==> src/rtl/pulse_pacer_if.sv <==
// Request/flush inputs and paced-pulse status outputs of pulse_pacer.
// master = the logic producing events, slave = the pacer.
interface pulse_pacer_if #(
    parameter int CNT_W = 4
);
    logic             req;
    logic             flush;
    logic             clr_ovf;
    logic             pulse_out;
    logic [CNT_W-1:0] pending;
    logic             overflow;

    modport master (
        output req,
        output flush,
        output clr_ovf,
        input  pulse_out,
        input  pending,
        input  overflow
    );

    modport slave (
        input  req,
        input  flush,
        input  clr_ovf,
        output pulse_out,
        output pending,
        output overflow
    );
endinterface

==> src/rtl/pulse_pacer.sv <==
// Counts event requests and re-issues them as single-cycle pulses spaced at least
// SPACING cycles apart, ahead of a single-pulse clock-domain synchronizer.
//
//  state   | meaning
//  --------+---------------------------------------------------------------
//  ST_IDLE | free to issue; a pulse is issued whenever pending is non-zero
//  ST_GAP  | enforcing spacing after an issue; gap counter runs down to 1
module pulse_pacer #(
    parameter int SPACING = 4,
    parameter int CNT_W   = 4,
    parameter int EDGE    = 1
) (
    input  logic         clk,
    input  logic         rst_n,
    pulse_pacer_if.slave bus
);
    localparam int               GAP_W    = (SPACING > 2) ? $clog2(SPACING) : 1;
    localparam logic [GAP_W-1:0] GAP_LOAD = GAP_W'(SPACING - 1);
    localparam logic [GAP_W-1:0] GAP_LAST = GAP_W'(1);
    localparam logic [CNT_W-1:0] PEND_MAX = {CNT_W{1'b1}};

    localparam logic [0:0] ST_IDLE = 1'b0;
    localparam logic [0:0] ST_GAP  = 1'b1;

    logic [0:0]       r_state;
    logic [GAP_W-1:0] r_gap_cnt;
    logic             r_req_d;
    logic             r_pulse;
    logic [CNT_W-1:0] r_pending;
    logic             r_overflow;

    logic w_ev;
    logic w_issue;
    logic w_inc;
    logic w_dec;
    logic w_sat;
    logic w_drop;

    // r_req_d resets high so a req already asserted at reset release is not an edge
    assign w_ev    = (EDGE != 0) ? (bus.req & ~r_req_d) : bus.req;
    assign w_issue = (r_state == ST_IDLE) && (r_pending != '0);
    assign w_inc   = w_ev & ~w_issue;
    assign w_dec   = w_issue & ~w_ev;
    assign w_sat   = (r_pending == PEND_MAX);
    assign w_drop  = w_inc & w_sat & ~bus.flush;

    always_ff @(posedge clk or negedge rst_n) begin
        if (!rst_n) begin
            r_req_d <= 1'b1;
        end else begin
            r_req_d <= bus.req;
        end
    end

    always_ff @(posedge clk or negedge rst_n) begin
        if (!rst_n) begin
            r_state   <= ST_IDLE;
            r_gap_cnt <= '0;
        end else begin
            case (r_state)
                ST_IDLE: begin
                    if (w_issue) begin
                        r_state   <= ST_GAP;
                        r_gap_cnt <= GAP_LOAD;
                    end
                end
                ST_GAP: begin
                    r_gap_cnt <= r_gap_cnt - GAP_LAST;
                    if (r_gap_cnt == GAP_LAST) begin
                        r_state <= ST_IDLE;
                    end
                end
                default: begin
                    r_state   <= ST_IDLE;
                    r_gap_cnt <= '0;
                end
            endcase
        end
    end

    always_ff @(posedge clk or negedge rst_n) begin
        if (!rst_n) begin
            r_pulse <= 1'b0;
        end else begin
            r_pulse <= w_issue;
        end
    end

    // flush wins over a same-cycle event; the running gap is left to finish
    always_ff @(posedge clk or negedge rst_n) begin
        if (!rst_n) begin
            r_pending <= '0;
        end else if (bus.flush) begin
            r_pending <= '0;
        end else if (w_inc && !w_sat) begin
            r_pending <= r_pending + 1'b1;
        end else if (w_dec) begin
            r_pending <= r_pending - 1'b1;
        end
    end

    always_ff @(posedge clk or negedge rst_n) begin
        if (!rst_n) begin
            r_overflow <= 1'b0;
        end else if (w_drop) begin
            r_overflow <= 1'b1;
        end else if (bus.clr_ovf) begin
            r_overflow <= 1'b0;
        end
    end

    assign bus.pulse_out = r_pulse;
    assign bus.pending   = r_pending;
    assign bus.overflow  = r_overflow;

    a_no_consecutive_pulse: assert property (
        @(posedge clk) disable iff (!rst_n) r_pulse |=> !r_pulse
    );

endmodule

==> src/flat_wrapper.sv <==
// flat-port wrapper written by rule: the top's interface ports become plain ports
module pulse_pacer_flat 
#(
    parameter int SPACING = 4,
    parameter int CNT_W   = 4,
    parameter int EDGE    = 1
)
  (clk, rst_n, bus_req, bus_flush, bus_clr_ovf, bus_pulse_out, bus_pending, bus_overflow);
  pulse_pacer_if #(.CNT_W(CNT_W)) bus_i ();
  input  logic clk;
  input  logic rst_n;
  input wire logic [$bits(bus_i.req)-1:0] bus_req;
  input wire logic [$bits(bus_i.flush)-1:0] bus_flush;
  input wire logic [$bits(bus_i.clr_ovf)-1:0] bus_clr_ovf;
  output wire logic [$bits(bus_i.pulse_out)-1:0] bus_pulse_out;
  output wire logic [$bits(bus_i.pending)-1:0] bus_pending;
  output wire logic [$bits(bus_i.overflow)-1:0] bus_overflow;
  assign bus_i.req = bus_req;
  assign bus_i.flush = bus_flush;
  assign bus_i.clr_ovf = bus_clr_ovf;
  assign bus_pulse_out = bus_i.pulse_out;
  assign bus_pending = bus_i.pending;
  assign bus_overflow = bus_i.overflow;
  pulse_pacer #(.SPACING(SPACING), .CNT_W(CNT_W), .EDGE(EDGE)) u_core (.clk(clk), .rst_n(rst_n), .bus(bus_i));
endmodule
==> config.mk <==
export PLATFORM = ihp-sg13g2
export DESIGN_NAME = pulse_pacer_flat
export DESIGN_NICKNAME = d
export VERILOG_FILES = /design/src/rtl/pulse_pacer_if.sv /design/src/rtl/pulse_pacer.sv /design/src/flat_wrapper.sv
export SDC_FILE = /design/constraint.sdc
export NUM_CORES = 1
export LEC_CHECK = 0
export BUFFER_PORTS_ARGS = -buffer_cell sg13g2_buf_2
export CORE_AREA = 20 20 83 86
export CTS_BUF_LIST = sg13g2_buf_2 sg13g2_buf_4 sg13g2_buf_8
export DETAILED_ROUTE_END_ITERATION = 10
export DIE_AREA = 0 0 103 106
export SYNTH_ARGS = -nofsm -noshare
export SYNTH_HDL_FRONTEND = slang
export SYNTH_SLANG_ARGS = --single-unit
export TNS_END_PERCENT = 30
==> constraint.sdc <==
create_clock -name clk -period 2.4 [get_ports clk]
set_clock_uncertainty 0.15 [all_clocks]
set_input_delay 0 -clock clk [delete_from_list [all_inputs] [get_ports clk]]
set_output_delay 0 -clock clk [all_outputs]
set_load 0.05 [all_outputs]
# Word-level counts from Yosys, hierarchy flattened
# Cells that the tools add are included.
# W data, S select, Z words.
# word_totals
reg_bits	10
output_inout_bits	6
# op_classes
n_addsub	3
n_eq_ne	3
mux	10
bitwise	10
n_reduce_logical	6
# ops
operator	n
$mux W4	3
$and A1 B1 Y1	5
$not A1 Y1	5
$add A4 B1 Y4 const B	1
$eq A4 B4 Y1 const B	1
$mux W1	4
$pmux W2 S2	1
$reduce_bool A4 Y1	1
$sub A4 B1 Y4 const B	1
$reduce_bool A3 Y1	1
$eq A2 B1 Y1 const B	1
$logic_and A1 B1 Y1	2
$mux W2	1
$ne A2 B1 Y1 const B	1
$pmux W1 S2	1
$reduce_bool A2 Y1	1
$sub A2 B1 Y2 const B	1
$logic_not A1 Y1	1

# Depth between registers and ports, before layout
# Gate-level depths: netlist of run 1.
# depth
word_depth	7
ltp_mapped	6

# Worst setup path before layout of run 1
# No wires, ideal clock.
# synth_timing
path_type	reg2reg
from	register u_core.r_pending[2] (netlist: u_core.bus.pending[2])
to	register u_core.r_pending[2] (netlist: u_core.bus.pending[2])
setup_time_ps	120
t_arrival_ps	1104
path_slack_ps	1026
path_stages_with_launch	7
synth_period_minus_slack_ps	1374
cell_sequence	dfrbpq_1 > buf_8 > or4_1 > buf_4 > a21o_1 > a221oi_1 > and4_1
# synth_via
elab_chain_len	7
elab_cells_between_ends	14
classes_between	2 x add/sub; 1 x eq/ne; 3 x mux; 3 x bitwise; 5 x reduce/logical
# synth_rtl
item	line	text
from (decl)	pulse_pacer.sv:29	logic [CNT_W-1:0] r_pending;
from (signal assigned)	pulse_pacer.sv:96	r_pending <= r_pending + 1'b1;
from (signal assigned)	pulse_pacer.sv:98	r_pending <= r_pending - 1'b1;
parallel branches: the longest is 7 deep, another holds $sub A4 B1 Y4	--	
# Several ways; the timed one is not identified. The select of a mux whose other input is x is not followed.
# A chain may end at the register's enable or synchronous reset.

# Worst setup path after layout of run 1
# layout_timing
from	register u_core.r_pending[1] (netlist: u_core.bus.pending[1])
to	register u_core.r_pending[2] (netlist: u_core.bus.pending[2])
# The elaborated chain is that of the path after synthesis.

==> results of run 1 <==
## registers in the layout, indices dropped and copies added (netlist names)
register              count
u_core.r_req_d            1
u_core.r_gap_cnt          2
u_core.bus.pulse_out      1
u_core.bus.overflow       1
u_core.r_state            1
u_core.bus.pending        4
## per-layer routing
metal	routed length [um]	up-vias
Metal1	-	272
Metal2	1010	230
Metal3	834	8
Metal4	58	0
Metal5	0	-
## layout make-up
| type | instances | area [sq um] |
|---|---|---|
| Multi-Input combinational cell | 46 | 464 |
| Fill cell | 260 | 2580 |
| Sequential cell | 10 | 490 |
| Timing Repair Buffer | 19 | 192 |
| Clock buffer | 3 | 27.2 |
| Inverter | 4 | 21.8 |
## critical path: cells and delay by family, from the launching register on
family	cells	cell delay, ns
AOI/OAI and AO/OA	2	0.32
DFF	1	0.24
and+or+nand+nor	2	0.48
## cell usage in the layout, fill, tap and decap left out, types with 2 or more instances in the layout
cell type	synthesis	final
nor4_1	2	2
inv_1	4	4
buf_1	2	5
a21oi_1	9	9
or4_1	2	2
nor3_1	5	5
buf_2	0	13
dlygate4sd3_1	0	4
nor2_1	8	8
a22oi_1	2	2
mux2_1	2	2
dfrbpq_1	10	10
a21o_1	2	2
o21ai_1	2	2
nand2_1	2	2
nor2b_1	2	2
## report_power, final
group | total (mW) | internal [mW] | switching [mW]
Clock | 0.0587 | 0.0249 | 0.0337
Sequential | 0.318 | 0.288 | 0.0295
Combinational | 0.205 | 0.0799 | 0.125
Total | 0.581 | 0.393 | 0.188
## cells by family after synthesis
| kind of cell | after synthesis | synth area share (%) |
|---|---|---|
| AOI/OAI and AO/OA | 16 | 15.7 |
| xor gates and xnor gates | 1 | 1.41 |
| buffers and inverters | 8 | 7.23 |
| DFF | 10 | 47.6 |
| muxes | 2 | 3.53 |
| and+or+nand+nor | 27 | 24.5 |
## path summary, 6_finish.rpt
| kind | slack [ns] | end |
|---|---|---|
| worst max register to register | 1.09 | u_core.bus.pending[2] |
| worst max-delay path | 1.09 | u_core.bus.pending[2] |
| worst min register to register | 0.15 | u_core.bus.overflow |
| max in group asynchronous | 1.61 | u_core.bus.pulse_out |
| worst min-delay path | 0.15 | u_core.bus.overflow |
| min in group asynchronous | 0.26 | u_core.bus.pending[3] |
## stage by stage
stage                     instance area (sq um)  worst slack, ns  power, mW  cells  util [%]
after floorplan                            1030             1.03      0.484     64         -
after global placement                     1100             1.17      0.518     75      29.2
after detailed placement                   1100             1.12      0.521     75      29.2
after CTS                                  1200             1.10      0.584     82      31.7
after global routing                       1200             1.02      0.617     82      31.7
final                                      1200             1.09      0.581     82      31.7
## what timing repair did
action	CTS	global route
setup buffers	0	0
hold buffers	4	0
hold endpoints to repair	10	0
==> results.toml, run 1 <==
[routing]
drtIter0Drc = 70
dr.pass1.iters = 4
wl_per_cell_um = 23.2
drt-total-wl_um = 1900
num_vias = 510
ant_nets = 0
vias_per_cell = 6.22
post-route-drc-count = 0

[synthesis]
yosysUniqueCellTypes = 24
synth_top_area_share_pct = 47.6
ys_ff_latch = 10
yosys-top-cells-count = "10 x dfrbpq_1, 9 x a21oi_1, 8 x nor2_1"
synth_area_sq_um = 1030
synth.avg_cell_area_sq_um = 16.1
synth.top_cells.by_area = "dfrbpq_1 48%, a21oi_1 7.9%, nor2_1 5.6%"
yosysMostFrequentCell = "dfrbpq_1"
syn_inst = 64
synth_top_area_cell = "dfrbpq_1"
synth_nets = 69
yosys_warnings = 1
yosysSeqAreaShare_pct = 47.6
synthFlopType = "dfrbpq_1"

[clock_network]
cts.sinks = 10
post_cts_resize_count = 0
clk_latency_ns = 0.16
numCtsBuffers = 3
cts_tree = "done"
clock_path_buffers = 2
clkSlewWorstSetupHoldPaths_ns = 0.06
htreeDepth = 1
cts_root_buf = "buf_2"

[worst_setup_path]
cp_max_fo = 8
cp-start-kind = "flip-flop"
crit_path_end_kind = "flip-flop"
arrival_ns = 1.21
crit_chain = "or4_1, a21o_1, a221oi_1, and4_1"
rr_startpoint = "u_core.bus.pending[1]"
critical_path.max_stage_delay_ns = 0.30
crit_required_ns = 2.30
crit_start = "u_core.bus.pending[1]"
crit_slowest_cell = "or4_1"
rr_worst_depth = 4
path_class = "reg2reg"

[layout]
final_nets = 89
n_antenna_cell = 0
area_growth_syn_to_layout_pct = 16.2
drive_gt1_share_pct = 15.9

[floorplan]
die_y_um = 106
start_util_pct = 27.3
taps = 0
core_area_sq_um = 3770
die_w_um = 103
num_rows = 16
dieArea_sq_um = 10900
io_pins = 11

[timing]
drv_slew = 0
fmaxAchievable_mhz = 762
fin_hold_ws_ns = 0.148
setup_violations = 0
drv_fanout = 0
grt_setup_unrepaired = "false"
min_period_over_period_pct = 54.7
hold_viol_final = 0
tightest_slew_ns = 0.215
slew_headroom_pct = 91.4
period_minus_slack_ns = 1.31
tns_ns = 0

[worst_hold_path]
hold_depth = 2
hold_class = "reg2reg"
hp-start = "u_core.bus.overflow"

[power]
power.leakage_nw = 165
ir_drop_mv = 1.57
power.density_nw_per_um2 = 486

[global_routing]
grt_usage_pct = 2.80
grt_overflow = 0
grt_pass1_vias = 510
metal3_usage_pct = 3.82
grt_use_metal2_pct = 8.05
grt_max_degree = 9
grt_pass1_wl_um = 3170
grt-busiest-layer = "Metal2"
antenna_found_initial = 0
grt_util_metal4_pct = 0

[placement]
dp_hpwl_um = 1460
portBuffers = 10
gp_congestion = 0.488

[flow_run]
max-cap-violations = 0

[run_status]
outcome = "complete, no violations"
No activity file was read; power rests on OpenSTA's default activity.
==> inputs of run 2 (changes only) <==
==> constraint.sdc (replaced) <==
create_clock -name clk -period 1.1 [get_ports clk]
set_clock_uncertainty 0.15 [all_clocks]
set_input_delay 0 -clock clk [delete_from_list [all_inputs] [get_ports clk]]
set_output_delay 0 -clock clk [all_outputs]
set_load 0.05 [all_outputs]
==> run 2 against run 1 <==
Net effect:
- the run now ends with setup timing unresolved
- flip-flop and latch count is the same
- clock power grew to 2.6 times the previous value
- maximum frequency grew 10%
- first-iteration DRC count shrank 54%
- total power grew 140%
- core utilization grew 3.9 points
- sequential share of layout area shrank 4.0 points
- critical path depth is the same
- critical endpoint unchanged
==> results.toml, run 2 (synthesis results as in run 1) <==
[floorplan]
core_area_sq_um = 3770
start_util_pct = 27.3
num_rows = 16
die_w_um = 103
die_y_um = 106
taps = 0
io_pins = 11
dieArea_sq_um = 10900

[global_routing]
grt_usage_pct = 2.92
grt_pass1_vias = 563
antenna_found_initial = 0
grt_max_degree = 9
grt_overflow = 0
grt_pass1_wl_um = 3420

[routing]
drtIter0Drc = 32
wl_per_cell_um = 22.6
post-route-drc-count = 0
drt-total-wl_um = 2170
vias_per_cell = 6.01
ant_nets = 0
dr.pass1.iters = 4
num_vias = 577

[placement]
portBuffers = 10
gp_congestion = 0.483
dp_hpwl_um = 1560
dp_slack_ns = -0.0156

[timing]
hold_viol_final = 0
slew_headroom_pct = 88.6
drv_slew = 0
period_minus_slack_ns = 1.19
fin_ws_ns = -0.0904
grt_setup_unrepaired = "true"
fmaxAchievable_mhz = 840
drv_fanout = 0
setup_violations = 3
tightest_slew_ns = 0.287
min_period_over_period_pct = 108

[worst_setup_path]
critical_path.max_stage_delay_ns = 0.23
crit_slowest_cell = "or4_1"
arrival_ns = 1.09
ff2ff_setup_slack_ns = -0.09
cp_max_fo = 2
critPathTopFamily = "simple AND/OR/NAND/NOR gates"
crit_buf_inv = 0
crit_required_ns = 1.00
cp-start-kind = "flip-flop"
crit_path_end_kind = "flip-flop"
crit_chain = "or4_1, a21o_1, a221oi_1, and4_1"
path_class = "reg2reg"

[power]
power.total_mw = 1.42
power.leakage_nw = 155
power.density_nw_per_um2 = 1050
ir_drop_mv = 6.01

[clock_network]
clock_path_buffers = 2
numCtsBuffers = 3
cts_root_buf = "buf_2"
htreeDepth = 1
clk_latency_ns = 0.17
cts.sinks = 10
clkSlewWorstSetupHoldPaths_ns = 0.06
cts_tree = "done"

[run_status]
outcome = "complete, but fails checks"
violations = "setup timing"

[layout]
largest_reg_flops = 4
area_growth_syn_to_layout_pct = 30.7
n_antenna_cell = 0
layout_common_cells = "18 x buf_2, 14 x buf_1, 8 x a21oi_1, 8 x nor2_1, 6 x dfrbpq_1"
final_nets = 102
drive_gt1_share_pct = 27.1
final_common_cell = "buf_2"

[flow_run]
max-cap-violations = 0

[worst_hold_path]
hold_class = "in2reg"
==> run 2: worst register-to-register path, stage by stage, from the launching register on <==
cell and delay, ns:
dfrbpq_2 0.20, or4_1 0.23, a21o_1 0.14, a221oi_1 0.18, and4_1 0.18
==> run 2: layout make-up <==
class	count	area, sq um
flip-flops and latches	10	497
fillers	260	2430
repair buffers	32	294
inverters	4	21.8
multi-input cells	46	495
clock buffers	4	36.3
==> run 2: what timing repair did <==
action | in CTS | in global routing
setup buffers | 0 | 3
hold buffers | 4 | 0
endpoints found under the hold margin | 10 | 0
endpoints found under the setup margin | 2 | 5
resized for setup | 0 | 7
pin swaps | 0 | 5
==> run 2: worst paths after layout <==
check                                            from                    end  cells past startpoint
worst max-delay path            u_core.bus.pending[0]  u_core.bus.pending[2]                      4
worst min-delay path                          bus_req    u_core.bus.overflow                      5
worst max register to register  u_core.bus.pending[0]  u_core.bus.pending[2]                      4
worst min register to register    u_core.bus.overflow    u_core.bus.overflow                      2
max in group asynchronous                       rst_n         u_core.r_state                      3
min in group asynchronous                       rst_n  u_core.bus.pending[0]                      2
==> run 2: power breakdown <==
| part | internal (mW) | switching, mW |
|---|---|---|
| clock | 0.0716 | 0.0809 |
| sequential | 0.634 | 0.0498 |
| combinational | 0.242 | 0.338 |
| total | 0.947 | 0.468 |
==> run 2: layer usage <==
layer / track usage [%] / wire, um
Metal3: 4.34 / 981
Metal5: 0 / 0
Metal4: 0 / 25
Metal2: 7.86 / 1170
==> run 2: through the flow <==
stage | cells | util, % | area [sq um] | hold slack (ns) | setup TNS (ns)
after floorplan | 64 | - | 1050 | -0.0992 | -0.263
after global placement | 85 | 31.4 | 1180 | -0.00906 | 0
after detailed placement | 85 | 31.4 | 1180 | -0.00573 | -0.0156
after CTS | 93 | 34.1 | 1290 | 0.0226 | -0.108
after global routing | 96 | 35.6 | 1340 | 0.126 | -0.369
final | 96 | 35.6 | 1340 | 0.116 | -0.197
==> inputs of run 3 (changes only) <==
--- a/config.mk
+++ b/config.mk
@@ -10,6 +10,7 @@
 export CTS_BUF_LIST = sg13g2_buf_2 sg13g2_buf_4 sg13g2_buf_8
 export DETAILED_ROUTE_END_ITERATION = 10
 export DIE_AREA = 0 0 103 106
+export MAX_ROUTING_LAYER = Metal4
 export SYNTH_ARGS = -nofsm -noshare
 export SYNTH_HDL_FRONTEND = slang
 export SYNTH_SLANG_ARGS = --single-unit
==> run 3 against run 2 <==
Net effect:
- the flow still finishes with violations (setup timing)
- global-route usage grew 1.2 points
- wire length is essentially flat
- sequential share of layout area unchanged
- count of clock-buffer cells in the layout unchanged
- highest routed layer unchanged
- largest power group unchanged
- flip-flop and latch count unchanged
==> results.toml, run 3 (synthesis results as in run 1) <==
[power]
ir_drop_mv = 6.06
power_frac_seq_pct = 48.3
switching_share_pct = 33.0
power.leakage_nw = 155
power_switching_mw = 0.467
pwr-share-comb_pct = 40.9
pwr-share-clk_pct = 10.8
p_int_mw = 0.947
power.density_nw_per_um2 = 1050

[worst_hold_path]
hp-start = "bus_req"
min_to = "u_core.bus.overflow"
hold_depth = 5
hold_class = "in2reg"

[global_routing]
grt_pass1_vias = 568
grt_max_degree = 9
grt_overflow = 0
grt_pass1_wl_um = 3430
grt_usage_pct = 4.11
antenna_found_initial = 0

[placement]
portBuffers = 10
dp_hpwl_um = 1560
postPlaceCellArea_sq_um = 1180
gp_congestion = 0.594

[floorplan]
die_y_um = 106
start_util_pct = 27.3
dieArea_sq_um = 10900
core_area_sq_um = 3770
num_rows = 16
die_w_um = 103
taps = 0
io_pins = 11

[routing]
wl_per_cell_um = 22.6
dr.pass1.iters = 4
wl_metal4_um = 52
routedLengthmetal2_um = 1120
num_vias = 592
drtIter0Drc = 71
wl_metal3_um = 1000
drt-total-wl_um = 2170
post-route-drc-count = 0
vias_per_cell = 6.17
ant_nets = 0

[timing]
drv_slew = 0
slew_headroom_pct = 88.6
period_minus_slack_ns = 1.18
tightest_slew_ns = 0.287
fin_ws_ns = -0.0834
min_period_over_period_pct = 108
drv_fanout = 0
setup_violations = 3
fmaxAchievable_mhz = 845
grt_setup_unrepaired = "true"
hold_viol_final = 0

[clock_network]
cts.sinks = 10
clk_latency_ns = 0.17
htreeDepth = 1
clkSlewWorstSetupHoldPaths_ns = 0.06
cts_root_buf = "buf_2"
numCtsBuffers = 3
cts_tree = "done"
clock_path_buffers = 2

[layout]
drive_gt1_share_pct = 27.1
final_util_pct = 35.6
final_nets = 102
num-fill-cells = 260
final_area_sq_um = 1340
n_antenna_cell = 0
area_growth_syn_to_layout_pct = 30.7
layout_common_cells = "18 x buf_2, 14 x buf_1, 8 x a21oi_1, 8 x nor2_1, 6 x dfrbpq_1"
final_common_cell = "buf_2"
largest_reg_flops = 4

[worst_setup_path]
r2r_end = "u_core.bus.pending[2]"
crit_buf_inv = 0
arrival_ns = 1.08
rr_worst_depth = 4
crit_path_end_kind = "flip-flop"
crit_chain = "or4_1, a21o_1, a221oi_1, and4_1"
crit_slowest_cell = "or4_1"
critPathTopFamily = "simple AND/OR/NAND/NOR gates"
path_class = "reg2reg"
cp_max_fo = 2
critical_path.max_stage_delay_ns = 0.23
ff2ff_setup_slack_ns = -0.08
rr_startpoint = "u_core.bus.pending[0]"
cp-start-kind = "flip-flop"
crit_required_ns = 1.00

[run_status]
outcome = "complete, but fails checks"
violations = "setup timing"

[flow_run]
max-cap-violations = 0
run 3: routing by layer:
metal	GRT usage, %	part of all wire [%]
Metal3	4.34	46
Metal2	7.91	52
Metal4	0	2.4
Metal5	-	0
run 3: worst max path at each step:
stage / from / to / slack [ns] / cells after the start
after detailed placement: u_core.bus.pending[1] / u_core.bus.pending[2] / -0.02 / 4
after global routing: u_core.bus.pending[0] / u_core.bus.pending[2] / -0.14 / 4
after CTS: u_core.bus.pending[1] / u_core.bus.pending[2] / -0.07 / 4
after floorplan: u_core.bus.pending[2] / u_core.bus.pending[2] / -0.15 / 6
final: u_core.bus.pending[0] / u_core.bus.pending[2] / -0.08 / 4
after global placement: u_core.bus.pending[1] / u_core.bus.pending[0] / 0.04 / 5
run 3: through the flow:
stage          std cells  TNS [ns]  total power [mW]  hold slack (ns)  setup slack [ns]
6_report              96    -0.176              1.41            0.114           -0.0834
5_1_grt               96    -0.364              1.50            0.124            -0.142
4_1_cts               93    -0.108              1.36           0.0226           -0.0683
3_5_place_dp          85   -0.0156              1.20         -0.00573           -0.0156
3_3_place_gp          85         0              1.19         -0.00906            0.0371
2_1_floorplan         64    -0.263              1.09          -0.0992            -0.155
run 3: layout make-up:
type	instances	area, sq um	share of cell area (%)
Inverter	4	21.8	1.62
Clock buffer	4	36.3	2.70
Sequential cell	10	497	37.0
Timing Repair Buffer	32	294	21.9
Multi-Input combinational cell	46	495	36.8
run 3: repair_timing:
item                                    CTS  global route
resized for setup                         0             7
hold buffers                              4             0
endpoints found under the setup margin    2             5
pin swaps                                 0             5
setup buffers                             0             3
hold endpoints to repair                 10             0
run 3: worst register-to-register path, stage delays in order (launching register included):
cell	delay [ns]
dfrbpq_2	0.20
or4_1	0.23
a21o_1	0.14
a221oi_1	0.17
and4_1	0.18
run 3: power groups by stage:
stage | registers (mW) | logic (mW) | clock network (mW)
final | 0.684 | 0.578 | 0.152
after global routing | 0.692 | 0.632 | 0.174
after CTS | 0.682 | 0.522 | 0.157
after detailed placement | 0.690 | 0.507 | 0
after global placement | 0.690 | 0.496 | 0
after floorplan | 0.767 | 0.326 | 0
